[src/rtl/cpu_ctrl_pkg.sv]
// ---------------------------------------------------------------------------
// cpu_ctrl_pkg
// Shared definitions for the Phase 1 control-step sequencer: opcode
// constants, the control-step state encoding, IR field positions and the
// opcode classification used to pick the execute sequence.
// ---------------------------------------------------------------------------
package cpu_ctrl_pkg;

   // Opcodes handled by the sequencer
   localparam logic [4:0] OP_ADD  = 5'd3;
   localparam logic [4:0] OP_SUB  = 5'd4;
   localparam logic [4:0] OP_AND  = 5'd5;
   localparam logic [4:0] OP_OR   = 5'd6;
   localparam logic [4:0] OP_ROR  = 5'd7;
   localparam logic [4:0] OP_ROL  = 5'd8;
   localparam logic [4:0] OP_SHR  = 5'd9;
   localparam logic [4:0] OP_SHRA = 5'd10;
   localparam logic [4:0] OP_SHL  = 5'd11;
   localparam logic [4:0] OP_MUL  = 5'd15;
   localparam logic [4:0] OP_DIV  = 5'd16;
   localparam logic [4:0] OP_NEG  = 5'd17;
   localparam logic [4:0] OP_NOT  = 5'd18;

   // IR field bit positions
   localparam int IR_OP_MSB = 31;
   localparam int IR_OP_LSB = 27;
   localparam int IR_RA_MSB = 26;
   localparam int IR_RA_LSB = 23;
   localparam int IR_RB_MSB = 22;
   localparam int IR_RB_LSB = 19;
   localparam int IR_RC_MSB = 18;
   localparam int IR_RC_LSB = 15;

   // Control steps
   typedef enum logic [2:0] {
      ST_IDLE = 3'd0,
      ST_T0   = 3'd1,
      ST_T1   = 3'd2,
      ST_T2   = 3'd3,
      ST_T3   = 3'd4,
      ST_T4   = 3'd5,
      ST_T5   = 3'd6,
      ST_T6   = 3'd7
   } state_e;

   // Execute-sequence families
   typedef enum logic [1:0] {
      CLS_ALU3    = 2'd0,
      CLS_MULDIV  = 2'd1,
      CLS_UNARY   = 2'd2,
      CLS_ILLEGAL = 2'd3
   } op_class_e;

   function automatic op_class_e op_class(input logic [4:0] op);
      op_class_e cls;
      case (op)
         OP_ADD, OP_SUB, OP_AND, OP_OR, OP_ROR,
         OP_ROL, OP_SHR, OP_SHRA, OP_SHL: cls = CLS_ALU3;
         OP_MUL, OP_DIV:                  cls = CLS_MULDIV;
         OP_NEG, OP_NOT:                  cls = CLS_UNARY;
         default:                         cls = CLS_ILLEGAL;
      endcase
      return cls;
   endfunction

endpackage

[src/rtl/reg_decode_4to16.sv]
// ---------------------------------------------------------------------------
// reg_decode_4to16
// Turns a 4-bit register field into a 16-bit one-hot select.
// Ports:
//   en_i      enable; output is all zero when low
//   sel_i     register number 0..15
//   onehot_o  one-hot select, bit n set for register n
// ---------------------------------------------------------------------------
module reg_decode_4to16 (
   input  logic        en_i,
   input  logic [3:0]  sel_i,
   output logic [15:0] onehot_o
);

   // One-hot decode of the register number, gated by the enable
   always_comb begin
      onehot_o = 16'h0000;
      if (en_i) begin
         onehot_o[sel_i] = 1'b1;
      end else begin
         onehot_o = 16'h0000;
      end
   end

endmodule

[src/rtl/alu_step_sequencer.sv]
// ---------------------------------------------------------------------------
// alu_step_sequencer
// Fetch/execute control-step sequencer for register-register ALU,
// multiply/divide and unary instructions around the shared 32-bit bus.
// Ports:
//   clock, clear        rising-edge clock, synchronous active-high reset
//   start               begin one instruction (only looked at in IDLE)
//   ir_in               IR contents: opcode, ra, rb, rc fields
//   mem_done            memory read complete (only looked at in T1)
//   gpr_out / gpr_in    one-hot register drive selects / load enables
//   PCout..Zhighout     remaining bus drive selects
//   PCin..LOin          remaining load enables
//   IncPC, Read, alu_op ALU and MDR-mux controls
//   busy, done, illegal, mem_timeout  status
// ---------------------------------------------------------------------------
module alu_step_sequencer
   import cpu_ctrl_pkg::*;
#(
   parameter int MEM_WAIT_MAX = 15
) (
   input  logic        clock,
   input  logic        clear,
   input  logic        start,
   input  logic [31:0] ir_in,
   input  logic        mem_done,
   output logic [15:0] gpr_out,
   output logic [15:0] gpr_in,
   output logic        PCout,
   output logic        MDRout,
   output logic        Zlowout,
   output logic        Zhighout,
   output logic        PCin,
   output logic        IRin,
   output logic        MARin,
   output logic        MDRin,
   output logic        Yin,
   output logic        Zin,
   output logic        HIin,
   output logic        LOin,
   output logic        IncPC,
   output logic        Read,
   output logic [4:0]  alu_op,
   output logic        busy,
   output logic        done,
   output logic        illegal,
   output logic        mem_timeout
);

   localparam logic [3:0] WAIT_MAX_C = 4'(MEM_WAIT_MAX);

   state_e      state_q, state_d;
   logic [3:0]  wait_cnt_q, wait_cnt_d;

   logic [4:0]  opcode_s;
   logic [3:0]  ra_s, rb_s, rc_s;
   op_class_e   cls_s;
   logic        out_en_s, in_en_s;
   logic [3:0]  out_sel_s;
   logic        ir_unused_s;

   assign opcode_s    = ir_in[IR_OP_MSB:IR_OP_LSB];
   assign ra_s        = ir_in[IR_RA_MSB:IR_RA_LSB];
   assign rb_s        = ir_in[IR_RB_MSB:IR_RB_LSB];
   assign rc_s        = ir_in[IR_RC_MSB:IR_RC_LSB];
   assign cls_s       = op_class(opcode_s);
   assign ir_unused_s = ^ir_in[14:0];

   reg_decode_4to16 u_out_dec (
      .en_i     (out_en_s),
      .sel_i    (out_sel_s),
      .onehot_o (gpr_out)
   );

   // Load enables only ever target the destination field ra
   reg_decode_4to16 u_in_dec (
      .en_i     (in_en_s),
      .sel_i    (ra_s),
      .onehot_o (gpr_in)
   );

   // State and T1 wait-counter registers with synchronous clear
   always_ff @(posedge clock) begin
      if (clear) begin
         state_q    <= ST_IDLE;
         wait_cnt_q <= 4'd0;
      end else begin
         state_q    <= state_d;
         wait_cnt_q <= wait_cnt_d;
      end
   end

   // Next-state selection and per-step control decode
   always_comb begin
      state_d     = state_q;
      wait_cnt_d  = wait_cnt_q;
      out_en_s    = 1'b0;
      out_sel_s   = 4'd0;
      in_en_s     = 1'b0;
      PCout       = 1'b0;
      MDRout      = 1'b0;
      Zlowout     = 1'b0;
      Zhighout    = 1'b0;
      PCin        = 1'b0;
      IRin        = 1'b0;
      MARin       = 1'b0;
      MDRin       = 1'b0;
      Yin         = 1'b0;
      Zin         = 1'b0;
      HIin        = 1'b0;
      LOin        = 1'b0;
      IncPC       = 1'b0;
      Read        = 1'b0;
      alu_op      = 5'd0;
      done        = 1'b0;
      illegal     = 1'b0;
      mem_timeout = 1'b0;
      busy        = (state_q != ST_IDLE);

      case (state_q)
         ST_IDLE: begin
            if (start) begin
               state_d = ST_T0;
            end else begin
               state_d = ST_IDLE;
            end
         end
         ST_T0: begin
            PCout      = 1'b1;
            MARin      = 1'b1;
            IncPC      = 1'b1;
            Zin        = 1'b1;
            wait_cnt_d = 4'd0;
            state_d    = ST_T1;
         end
         ST_T1: begin
            Read  = 1'b1;
            MDRin = 1'b1;
            // PC+1 is written back only once, on the first wait cycle
            if (wait_cnt_q == 4'd0) begin
               Zlowout = 1'b1;
               PCin    = 1'b1;
            end else begin
               Zlowout = 1'b0;
               PCin    = 1'b0;
            end
            if (mem_done) begin
               state_d = ST_T2;
            end else if (wait_cnt_q >= WAIT_MAX_C) begin
               mem_timeout = 1'b1;
               state_d     = ST_IDLE;
            end else if (wait_cnt_q != 4'hF) begin
               wait_cnt_d = wait_cnt_q + 4'd1;
            end else begin
               wait_cnt_d = wait_cnt_q;
            end
         end
         ST_T2: begin
            MDRout  = 1'b1;
            IRin    = 1'b1;
            state_d = ST_T3;
         end
         ST_T3: begin
            case (cls_s)
               CLS_ALU3: begin
                  out_en_s  = 1'b1;
                  out_sel_s = rb_s;
                  Yin       = 1'b1;
                  state_d   = ST_T4;
               end
               CLS_MULDIV: begin
                  out_en_s  = 1'b1;
                  out_sel_s = ra_s;
                  Yin       = 1'b1;
                  state_d   = ST_T4;
               end
               CLS_UNARY: begin
                  out_en_s  = 1'b1;
                  out_sel_s = rb_s;
                  alu_op    = opcode_s;
                  Zin       = 1'b1;
                  state_d   = ST_T4;
               end
               default: begin
                  illegal = 1'b1;
                  done    = 1'b1;
                  state_d = ST_IDLE;
               end
            endcase
         end
         ST_T4: begin
            case (cls_s)
               CLS_ALU3, CLS_MULDIV: begin
                  out_en_s  = 1'b1;
                  out_sel_s = (cls_s == CLS_ALU3) ? rc_s : rb_s;
                  alu_op    = opcode_s;
                  Zin       = 1'b1;
                  state_d   = ST_T5;
               end
               CLS_UNARY: begin
                  Zlowout = 1'b1;
                  in_en_s = 1'b1;
                  done    = 1'b1;
                  state_d = ST_IDLE;
               end
               default: begin
                  state_d = ST_IDLE;
               end
            endcase
         end
         ST_T5: begin
            Zlowout = 1'b1;
            if (cls_s == CLS_MULDIV) begin
               LOin    = 1'b1;
               state_d = ST_T6;
            end else begin
               in_en_s = 1'b1;
               done    = 1'b1;
               state_d = ST_IDLE;
            end
         end
         ST_T6: begin
            Zhighout = 1'b1;
            HIin     = 1'b1;
            done     = 1'b1;
            state_d  = ST_IDLE;
         end
         default: begin
            state_d = ST_IDLE;
         end
      endcase
   end

endmodule

[config.mk]
export PLATFORM = ihp-sg13g2
export DESIGN_NAME = alu_step_sequencer
export DESIGN_NICKNAME = d
export VERILOG_FILES = /design/src/rtl/cpu_ctrl_pkg.sv /design/src/rtl/reg_decode_4to16.sv /design/src/rtl/alu_step_sequencer.sv
export SDC_FILE = /design/constraint.sdc
export NUM_CORES = 1
export LEC_CHECK = 0
export BUFFER_PORTS_ARGS = -buffer_cell sg13g2_buf_2
export CORE_ASPECT_RATIO = 1.75
export CORE_MARGIN = 24
export CORE_UTILIZATION = 24
export CTS_CLUSTER_SIZE = 6
export DETAILED_ROUTE_END_ITERATION = 8
export HOLD_SLACK_MARGIN = 0.15
export PLACE_DENSITY = 0.45
export SETUP_SLACK_MARGIN = 0.1
export SYNTH_ARGS = -nofsm -noshare
export SYNTH_HDL_FRONTEND = slang
export SYNTH_SLANG_ARGS = --single-unit
[constraint.sdc]
create_clock -name clock -period 4.54 [get_ports clock]
set_input_delay 0.908 -clock clock [delete_from_list [all_inputs] [get_ports clock]]
set_output_delay 0.908 -clock clock [all_outputs]
set_load 0.03 [all_outputs]
== Yosys cells after proc, flatten, opt, wreduce, memory -nomap -nowiden ==
Memory sizes are Yosys's and may differ from the RTL's.
Index checks and enable logic that the tools add are counted.

* Equal/unequal tests: 14
* Order comparisons: 5
* Reduce and logical (&&, ||, !) cells: 11
* Add/subtract/negate cells: 1
* Muxes and demuxes: 47

{| class="wikitable"
|+ Operator list
! kind !! number
|-
| 2-to-1 mux 16 bit || 2
|-
| case mux 3 bit (8 select lines) || 1
|-
| case mux 4 bit (2 select lines) || 3
|-
| 2-to-1 mux 1 bit || 21
|-
| 2-to-1 mux 4 bit || 5
|-
| 2-to-1 mux 3 bit || 5
|-
| == test 3 bit, second input constant || 4
|-
| less-than comparator 4 x 5 -> 1 bit, second input constant || 2
|-
| 2-to-1 mux 5 bit || 2
|-
| case mux 5 bit (2 select lines) || 1
|-
| demux 1 bit (select 4 bit) || 2
|-
| greater-or-equal comparator 4 x 1 -> 1 bit, second input constant || 2
|-
| == test 3 x 2 -> 1 bit, second input constant || 2
|-
| inequality test 2 bit, second input constant || 3
|-
| case mux 1 bit (3 select lines) || 2
|-
| adder 4 x 1 -> 4 bit, second input constant || 1
|-
| greater-or-equal comparator 4 bit, second input constant || 1
|-
| zero test 4 bit || 1
|-
| inequality test 4 bit, second input constant || 1
|-
| case mux 1 bit (2 select lines) || 2
|-
| case mux 1 bit (4 select lines) || 1
|-
| AND reduction 4 bit || 1
|-
| OR reduction 2 bit || 2
|-
| == test 3 x 1 -> 1 bit, second input constant || 1
|-
| 9 further kinds || 10
|}

* Logic and storage cells: 81
* Bits in registers: 7
* Input bits: 36
* Memory bits (read-only): 64
* Output and inout port bits: 55
* Memories kept: 1

{| class="wikitable"
|+ Memories
! name !! words !! width !! read ports !! clocked after Yosys merged registers in !! write ports !! line !! source
|-
| (no name shown) || 32 || 2 || 1 || 0 || 0 || cpu_ctrl_pkg.sv:56 || <nowiki>case (op)</nowiki>
|}

== Longest topological paths before layout ==
Gate-level depths: netlist of the first run.
An unclocked memory read counts as a cell.

* Word-level depth: 10
* Mapped depth: 8

== Hierarchy ==
Synthesis of the first run repeated with hierarchy kept, for this count alone.

* Cell total of the unflattened synthesis: 190
* Area total of the unflattened synthesis: 2064.7 µm²

{| class="wikitable"
|+ Modules (own cells, without submodules)
! module !! area each (µm²) !! cells an instance !! sequential area each (µm²) !! instances
|-
| alu_step_sequencer || 1643.8 || 144 || 342.9 || 1
|-
| reg_decode_4to16 (u_out_dec) || 214.1 || 23 || 0.0 || 1
|-
| reg_decode_4to16 (u_in_dec) || 206.8 || 23 || 0.0 || 1
|}

== Worst setup path before layout of the first run ==
OpenSTA, ideal clock, no wires.

* Kind: input to output
* Start: input port ir_in[30]
* End: output port gpr_in[2]
* Data arrival time: 2.151 ns
* Stages: 7
* Path slack: 1.481 ns
* Path buffers: 1
* Path through: nand2b_2 > nor3_1 > and2_1 > o21ai_1 > or2_1 > buf_1 > nor4_1

* Word-level cells in the longest chain between the ends: 5
* Elaborated cells between the ends (all ways): 7
* Classes of those cells: eq/ne: 2; mux: 4; memory: 1

{| class="wikitable"
|+ RTL lines
! element !! line !! source
|-
| start, declared || alu_step_sequencer.sv:24 || <nowiki>input logic [31:0] ir_in,</nowiki>
|-
| memory read (32 x 2 bit) (*) || -- ||
|-
| == test 2 x 1 -> 1 bit / == test 2 bit (equally long branches) || alu_step_sequencer.sv:212, alu_step_sequencer.sv:191 ||
|-
| 2-to-1 mux 1 bit, on equally long branches || alu_step_sequencer.sv:212, alu_step_sequencer.sv:191 ||
|-
| case mux 1 bit (2 select lines) (*) || alu_step_sequencer.sv:119 || <nowiki>case (state_q)</nowiki>
|-
| 2-to-1 mux 16 bit (*) || reg_decode_4to16.sv:18 || <nowiki>if (en_i) begin</nowiki>
|-
| end, declared || alu_step_sequencer.sv:27 || <nowiki>output logic [15:0] gpr_in,</nowiki>
|}

Mark *: on every way between the ends. The rest lies on a longest branch, timed or not.

== Worst setup path in the final report of the first run ==
* Start: input port ir_in[29]
* End: output port gpr_out[6]

* Word-level cells in the longest chain between the ends: 10
* Elaborated cells between the ends (all ways): 20
* Classes of those cells: order compare: 2; eq/ne: 2; mux: 10; reduce/logical: 5; memory: 1

{| class="wikitable"
|+ RTL lines
! element !! line !! source
|-
| memory read (32 x 2 bit) (*) || -- ||
|-
| == test 2 bit (tied with other cells) || alu_step_sequencer.sv:163 || <nowiki>case (cls_s)</nowiki>
|-
| OR reduction 2 bit (no line) / 2-to-1 mux 4 bit (equally long branches) || -- ||
|-
| case mux 4 bit (2 select lines) / 2-to-1 mux 4 bit (equally long branches) || alu_step_sequencer.sv:163, alu_step_sequencer.sv:191 ||
|-
| case mux 4 bit (2 select lines) || alu_step_sequencer.sv:119 ||
|-
| less-than comparator 4 x 5 -> 1 bit (implied by the code) / greater-or-equal comparator 4 x 1 -> 1 bit (equally long branches) || reg_decode_4to16.sv:19 || <nowiki>onehot_o[sel_i] = 1'b1;</nowiki>
|-
| logical AND 1 bit (implied by the code) || reg_decode_4to16.sv:19 ||
|-
| 2-to-1 mux 1 bit (implied by the code) || reg_decode_4to16.sv:19 ||
|-
| demux 1 bit (select 4 bit) || reg_decode_4to16.sv:19 ||
|-
| 2-to-1 mux 16 bit (*) || reg_decode_4to16.sv:18 ||
|-
| end, declared || alu_step_sequencer.sv:26 || <nowiki>output logic [15:0] gpr_out,</nowiki>
|}

Marks and branches as above.

==> qor.yml, run 1 <==
antenna_left: 0
nets: 316
ys_seq_elements: 7
synthCells: 199
fin_skew_ns: 0.003781
holdBufCountCts: 0
cp-end-kind: "output pin"
cpMaxStageDelayCell: "nor3_1"
cp.arrival_ns: 2.41
worst_slew_pin_slew_ns: 0.4610
grt_usage: 0.04888
path_depth: 8
outcome: "finished, final reports clean"
syn_area_per_cell_um2: 10.67
drive_above_1_share: 0.2903
top_layer: "Metal4"
clk_pin_slew_ns: 0.04
nWellTaps: 0
hpwlAfterDp_mm: 6.439
postCtsSetupBuffers: 0
route.metal4.wl_um: 80
grt_max_degree: 9
final_cells: 279
p_total_mw: 0.1948
layout_min_cycle_time_ns: 3.322
drt-metal2-wl_mm: 4.554
rows: 32
p_leak_nw: 358.3
setup_slack_ns: 1.218
antenna_found_initial: 0
worstSetupStartpoint: "ir_in[29]"
crit_fanout: 8
die_x_um: 119.1
ys_seq_area_frac: 0.1615
setup_viol: 0
dr.pass1.iters: 4
root_buffer: "buf_4"
min_path_type: "reg -> reg"
max-vdd-ir-drop_uv: 844.8
fillCellCount: 659
place_ws_ns: 1.201
clock_path_buffers: 2
dieArea_um2: 20530
slew_viol_final: 0
cts_resized: 0
place_inst: 275
p_per_area_nw_per_um2: 68.55
worstReg2RegStart: "state_q[2]"
cts_max_level: 1
synth_top_cell_by_area: "dfrbpq_1"
drc: 0
cts_buffers: 3
whs_path_depth: 2
path_delay_family: "compound AO/OA/AOI/OAI gates"
crit_path_start_kind: "primary input"
drv_cap: 0
cp_num_buf_inv: 3
core_um2: 8593
maxSlewHeadroom: 0.8162
cts_tree: "done"
gp_congestion: 0.5401
drtIter0Drc: 120
slowest_delay_ns: 0.41
min_from: "wait_cnt_q[3]"
num_vias: 1571
cp_common_cell: "buf_2"
ff2ff_path_depth: 7
antenna_cells: 0
path_class: "in -> out"
netlist.area_leader.share: 0.1615
start_util: 0.2470
hold_viol: 0
syn-cell-area_um2: 2123
cp_cell_sequence: "buf_2, buf_1, nor3_1, o21ai_1, a21o_1, a221oi_1, and2_1, buf_2"
hold_slack_ns: 0.3470
min_period_over_period: 0.7318
wl_per_cell_um: 26.67
fmax_mhz: 301.0
drt-total-wl_mm: 7.440
required_ns: 3.63
avgViaCountPerCell: 5.631
io_buffers: 75
ios: 91
grt_pass1_wl_mm: 10.95
rsz0062_at_grt: "false"
grt_pass1_vias: 1556
drv_fanout: 0
numClockSinks: 7
grt-ovfl-total: 0
wl_metal3_mm: 2.804
synth_cell_types: 29
area_growth_pct: 33.85
clk_latency_ns: 0.17
finalSetupTns_ns: 0
fp.dieH_um: 172.4
synth.top_cells.by_area: "dfrbpq_1, and2_1, o21ai_1"
yosys_warnings: 1
cells in the final DEF (no fill, tap or decap):
cell type,netlist,routed
a21o_1,11,11
a21oi_1,14,14
a221oi_1,4,4
a22oi_1,2,2
and2_1,25,25
and3_1,1,1
and4_1,4,4
buf_1,13,10
buf_2,1,75
buf_4,0,3
dfrbpq_1,7,7
inv_1,7,8
nand2_1,14,14
nand2_2,1,1
nand2b_1,8,8
nand2b_2,1,1
nand3_1,3,3
nand3b_1,1,1
nand4_1,1,1
nor2_1,22,22
nor2b_1,3,3
nor3_1,18,18
nor4_1,7,7
nor4_2,1,1
o21ai_1,21,21
or2_1,5,5
tiehi,1,7
xnor2_1,1,1
xor2_1,1,1
final timing paths:
check,to,slack [ns]
worst max-delay path,gpr_out[6],1.22
worst min-delay path,wait_cnt_q[3],0.35
worst max register to register,wait_cnt_q[2],3.04
worst min register to register,wait_cnt_q[3],0.35
metrics by stage:
stage | util | cell area [um2]
final | 0.3307 | 2841
after CTS | 0.3307 | 2841
after global placement | 0.3250 | 2792
after detailed placement | 0.3250 | 2792
after global routing | 0.3307 | 2841
after floorplan | - | 2166
synthesized netlist by cell type, drive strengths merged:
master  instances
and2           25
nor2           22
o21ai          21
nor3           18
buf            15
nand2          15
a21oi          14
a21o           11
nand2b          9
nor4            8
dfrbpq          7
inv             7
or2             5
a221oi          4
and4            4
nand3           3
nor2b           3
a22oi           2
and3            1
nand3b          1
nand4           1
tiehi           1
xnor2           1
xor2            1
power by group:
group | total (mW) | internal, mW | switching (mW)
logic | 0.0633 | 0.0222 | 0.0411
clock network | 0.0428 | 0.0249 | 0.0176
registers | 0.0887 | 0.0868 | 0.00186
cell families after synthesis:
kind of cell	count (synthesis)	share of synthesized area
AND/OR/NAND/NOR	115	0.4906
buffers and inverters	22	0.07778
other	1	0.003419
AO/OA/AOI/OAI	52	0.2530
flip-flops	7	0.1615
XOR/XNOR	2	0.01368
area by class of cell:
cell class / count / area, um2 / area share
clock inverters: 1 / 5.443 / 0.001916
multi-input cells: 169 / 1608 / 0.5658
tie cells: 7 / 50.80 / 0.01788
clock buffers: 3 / 43.55 / 0.01533
inverters: 7 / 38.10 / 0.01341
flip-flops and latches: 7 / 342.9 / 0.1207
repair buffers: 85 / 753.0 / 0.2650
worst min-delay path, delay by kind of cell (launching register included):
kind / cells / cell delay, ns
DFF: 1 / 0.21
and+or+nand+nor: 2 / 0.11
registers in the layout (all words and copies together), names as in the netlist:
register,flops
wait_cnt_q,4
state_q,3
metal layers:
metal | GRT usage | vias to the layer above
Metal3 | 0.05957 | 20
Metal1 | - | 845
Metal2 | 0.1477 | 706
Metal4 | 0 | 0
Metal5 | 0 | -
Note: power is estimated with default switching activity, not from simulation.
==> run 2: changes to the inputs <==
--- a/config.mk
+++ b/config.mk
@@ -12,7 +12,7 @@
 export CTS_CLUSTER_SIZE = 6
 export DETAILED_ROUTE_END_ITERATION = 8
 export HOLD_SLACK_MARGIN = 0.15
-export PLACE_DENSITY = 0.45
+export PLACE_DENSITY = 0.47
 export SETUP_SLACK_MARGIN = 0.1
 export SYNTH_ARGS = -nofsm -noshare
 export SYNTH_HDL_FRONTEND = slang
==> constraint.sdc (replaced) <==
create_clock -name clock -period 2.72 [get_ports clock]
set_input_delay 0.544 -clock clock [delete_from_list [all_inputs] [get_ports clock]]
set_output_delay 0.544 -clock clock [all_outputs]
set_load 0.03 [all_outputs]
==> qor.yml, run 2 (synthesized netlist as in run 1, its figures left out) <==
io_buffers: 75
maxSlewHeadroom: 0.8683
start_util: 0.2470
antenna_cells: 0
cp-end-kind: "output pin"
worstSetupStartpoint: "ir_in[30]"
slew_viol_final: 0
grt_usage: 0.04949
crit_path_start_kind: "primary input"
grt_max_degree: 9
drc: 0
cts_buffers: 3
worstReg2RegStart: "state_q[1]"
drv_cap: 0
nets: 324
grt_pass1_vias: 1614
final_area_um2: 2905
largest_reg_flops: 4
final_cells: 287
core_um2: 8593
max-vdd-ir-drop_uv: 1244
required_ns: 2.18
cts_tree: "done"
gp_congestion: 0.5431
num_vias: 1614
p_per_area_nw_per_um2: 110.6
placed_area_um2: 2807
wl_metal3_mm: 2.807
fp.dieH_um: 172.4
hold_viol: 0
drv_fanout: 0
place_inst: 277
nWellTaps: 0
rows: 32
finalSetupTns_ns: 0
min_period_over_period: 0.9179
wl_per_cell_um: 25.78
clock_path_buffers: 2
area_growth_pct: 36.84
rrSetupSlack_ns: 1.28
crit_fanout: 7
grt_pass1_wl_mm: 11.17
drive_above_1_share: 0.2927
outcome: "finished, final reports clean"
final_cell_mix: "buf_2, and2_1, nor2_1, o21ai_1, nor3_1"
top_register: "wait_cnt_q"
clk_pin_slew_ns: 0.04
die_x_um: 119.1
largestRegisters: "wait_cnt_q x4, state_q x3"
route.metal4.wl_um: 168
p_leak_nw: 359.9
dieArea_um2: 20530
avgViaCountPerCell: 5.624
ios: 91
numClockSinks: 7
cp.arrival_ns: 1.95
drt-total-wl_mm: 7.399
path_class: "in -> out"
crit_end: "gpr_out[13]"
hpwlAfterDp_mm: 6.451
min_path_type: "reg -> reg"
ff2ff_path_depth: 7
final_common_cell: "buf_2"
fin_skew_ns: 0.003069
antenna_found_initial: 0
worst_slew_pin_slew_ns: 0.3303
setup_viol: 0
hold_slack_ns: 0.3358
drt-metal2-wl_mm: 4.424
reg2reg_to: "wait_cnt_q[2]"
root_buffer: "buf_4"
grt-ovfl-total: 0
cts_max_level: 1
fmax_mhz: 400.5
dr.pass1.iters: 4
clk_latency_ns: 0.16
rsz0062_at_grt: "false"
layout_min_cycle_time_ns: 2.497
antenna_left: 0
drtIter0Drc: 86
[run 2: cell count changes in the layout (fill, tap and decap cells not counted), sizes merged]
cell  previous run  this run
buf             88        96
[run 2: final cells by class]
type | instances | area (um2)
clock inverters | 1 | 5.443
tie cells | 7 | 50.80
repair buffers | 93 | 816.5
flip-flops and latches | 7 | 342.9
inverters | 7 | 38.10
fillers | 636 | 5688
multi-input cells | 169 | 1608
clock buffers | 3 | 43.55
[run 2: repair_timing]
item	CTS	global route
setup buffers	0	6
hold buffers	0	0
setup endpoints to repair	0	10
gates resized for setup	0	0
[run 2: worst min-delay path by stage]
stage                    end  slack (ns)     startpoint  cells past startpoint
2_1_floorplan  wait_cnt_q[3]        0.30  wait_cnt_q[3]                      2
3_3_place_gp   wait_cnt_q[3]        0.33  wait_cnt_q[3]                      2
3_5_place_dp   wait_cnt_q[3]        0.33  wait_cnt_q[3]                      2
4_1_cts        wait_cnt_q[3]        0.34  wait_cnt_q[3]                      2
5_1_grt        wait_cnt_q[3]        0.37  wait_cnt_q[3]                      2
6_report       wait_cnt_q[3]        0.34  wait_cnt_q[3]                      2
[run 2: power by group]
group / switching, mW / internal (mW)
logic: 0.0685 / 0.0378
clock network: 0.0254 / 0.0414
registers: 0.00299 / 0.145
total: 0.0968 / 0.224
[run 2: through the flow]
| stage | utilization | setup WS [ns] | total power, mW |
|---|---|---|---|
| floorplan | - | 0.3889 | 0.2179 |
| global placement | 0.3266 | 0.1865 | 0.2568 |
| detailed placement | 0.3266 | 0.1741 | 0.2572 |
| CTS | 0.3323 | 0.1697 | 0.3252 |
| global route | 0.3380 | 0.08927 | 0.3444 |
| finish | 0.3380 | 0.2233 | 0.3214 |
[run 2: critical path, stage by stage]
cell      delay (ns)
buf_2           0.09
nor2b_1         0.15
and4_1          0.29
buf_1           0.15
o21ai_1         0.11
a21o_1          0.16
a221oi_1        0.13
buf_2           0.12
and2_1          0.09
buf_2           0.11
[run 2: routing by layer]
| metal | vias up | GRT usage | part of all wire |
|---|---|---|---|
| Metal1 | 864 | - | - |
| Metal2 | 716 | 0.1428 | 0.60 |
| Metal3 | 34 | 0.06466 | 0.38 |
| Metal4 | 0 | 0.0009410 | 0.023 |
| Metal5 | - | 0 | 0 |
==> run 3: changes to the inputs <==
--- a/config.mk
+++ b/config.mk
@@ -6,7 +6,6 @@
 export NUM_CORES = 1
 export LEC_CHECK = 0
 export BUFFER_PORTS_ARGS = -buffer_cell sg13g2_buf_2
-export CORE_ASPECT_RATIO = 1.75
 export CORE_MARGIN = 24
 export CORE_UTILIZATION = 24
 export CTS_CLUSTER_SIZE = 6
==> qor.yml, run 3 (synthesized netlist as in run 1, its figures left out) <==
fin_skew_ns: 0.0004099
place_inst: 278
seq_area_um2: 342.9
final_common_cell: "buf_2"
cts_buffers: 3
holdBufCountCts: 0
gp_congestion: 0.5721
grt_pass1_wl_mm: 10.31
drv_fanout: 0
start_util: 0.2500
nets: 319
min_period_over_period: 0.9177
ios: 91
grt_max_degree: 9
numClockSinks: 7
slew_viol_final: 0
core_um2: 8491
fp.dieH_um: 142.1
grt_usage: 0.04518
cts_max_level: 1
crit_fanout: 8
grt-ovfl-total: 0
setup_viol: 0
dieArea_um2: 20180
cts_resized: 0
post-route-util: 0.3382
min_path_type: "reg -> reg"
drtIter0Drc: 85
drt-total-wl_mm: 6.856
avgViaCountPerCell: 5.436
finalSetupTns_ns: 0
fmax_mhz: 400.6
cp_cell_sequence: "buf_2, nor2b_1, and4_1, buf_2, o21ai_1, a21o_1, a221oi_1, and2_1, buf_2"
antenna_left: 0
largest_reg_flops: 4
top_register: "wait_cnt_q"
drv_cap: 0
outcome: "finished, final reports clean"
slowest_delay_ns: 0.30
num_vias: 1533
p_per_area_nw_per_um2: 111.3
wl_per_cell_um: 24.31
maxSlewHeadroom: 0.8727
antenna_cells: 0
rows: 24
p_total_mw: 0.3196
rrSetupSlack_ns: 1.36
drive_above_1_share: 0.2943
hpwlAfterDp_mm: 5.986
clk_latency_ns: 0.16
fillCellCount: 612
cts_tree: "done"
die_x_um: 142.1
cp_common_cell: "buf_2"
antenna_found_initial: 0
dr.pass1.iters: 4
multi_input_area_um2: 1608
path_class: "in -> out"
nWellTaps: 0
final_cells: 282
rsz0062_at_grt: "false"
crit_path_start_kind: "primary input"
postCtsSetupBuffers: 0
hold_viol: 0
final_cell_mix: "buf_2, and2_1, nor2_1, o21ai_1, nor3_1"
clock_path_buffers: 2
cpMaxStageDelayCell: "a221oi_1"
cp.arrival_ns: 1.95
worst_slew_pin_slew_ns: 0.3192
io_buffers: 75
required_ns: 2.18
root_buffer: "buf_4"
cp-end-kind: "output pin"
layout_min_cycle_time_ns: 2.496
clk_pin_slew_ns: 0.03
drc: 0
area_growth_pct: 35.30
p_leak_nw: 357.0
largestRegisters: "wait_cnt_q x4, state_q x3"
grt_pass1_vias: 1634
max-vdd-ir-drop_uv: 1663
run 3: worst paths after layout:
kind / startpoint / endpoint / cells past startpoint
min: wait_cnt_q[3] / wait_cnt_q[3] / 2
max: ir_in[30] / gpr_out[9] / 9
max reg2reg: state_q[1] / wait_cnt_q[2] / 7
min reg2reg: wait_cnt_q[3] / wait_cnt_q[3] / 2
run 3: layer usage:
layer | routed length (um) | track usage | up-vias
Metal1 | - | - | 854
Metal3 | 3264 | 0.07779 | 10
Metal2 | 3558 | 0.1057 | 669
Metal5 | 0 | 0 | -
Metal4 | 33 | 0 | 0
run 3: where the power goes:
group	switching [mW]	internal, mW
sequential	0.00340	0.145
combinational	0.0674	0.0377
clock	0.0244	0.0413
total	0.0952	0.224
run 3: layout make-up:
cell class,instances,area share
sequential,7,0.1194
clock buffer,3,0.01516
tie,7,0.01769
timing repair buffer,88,0.2729
inverter,7,0.01327
clock inverter,1,0.001895
multi-input combinational,169,0.5597
run 3: worst max-delay path: cells and delay by family:
family / cells / cell delay (ns)
and+or+nand+nor: 3 / 0.53
buffers and inverters: 3 / 0.35
AOI/OAI and AO/OA: 3 / 0.53
run 3: metrics by stage:
step	hold WS, ns	setup slack, ns	instance area, um2
after floorplan	0.3015	0.3889	2166
after global placement	0.3413	0.2282	2823
after detailed placement	0.3332	0.2215	2823
after CTS	0.3426	0.2204	2872
after global routing	0.3659	0.1102	2872
final	0.3346	0.2238	2872
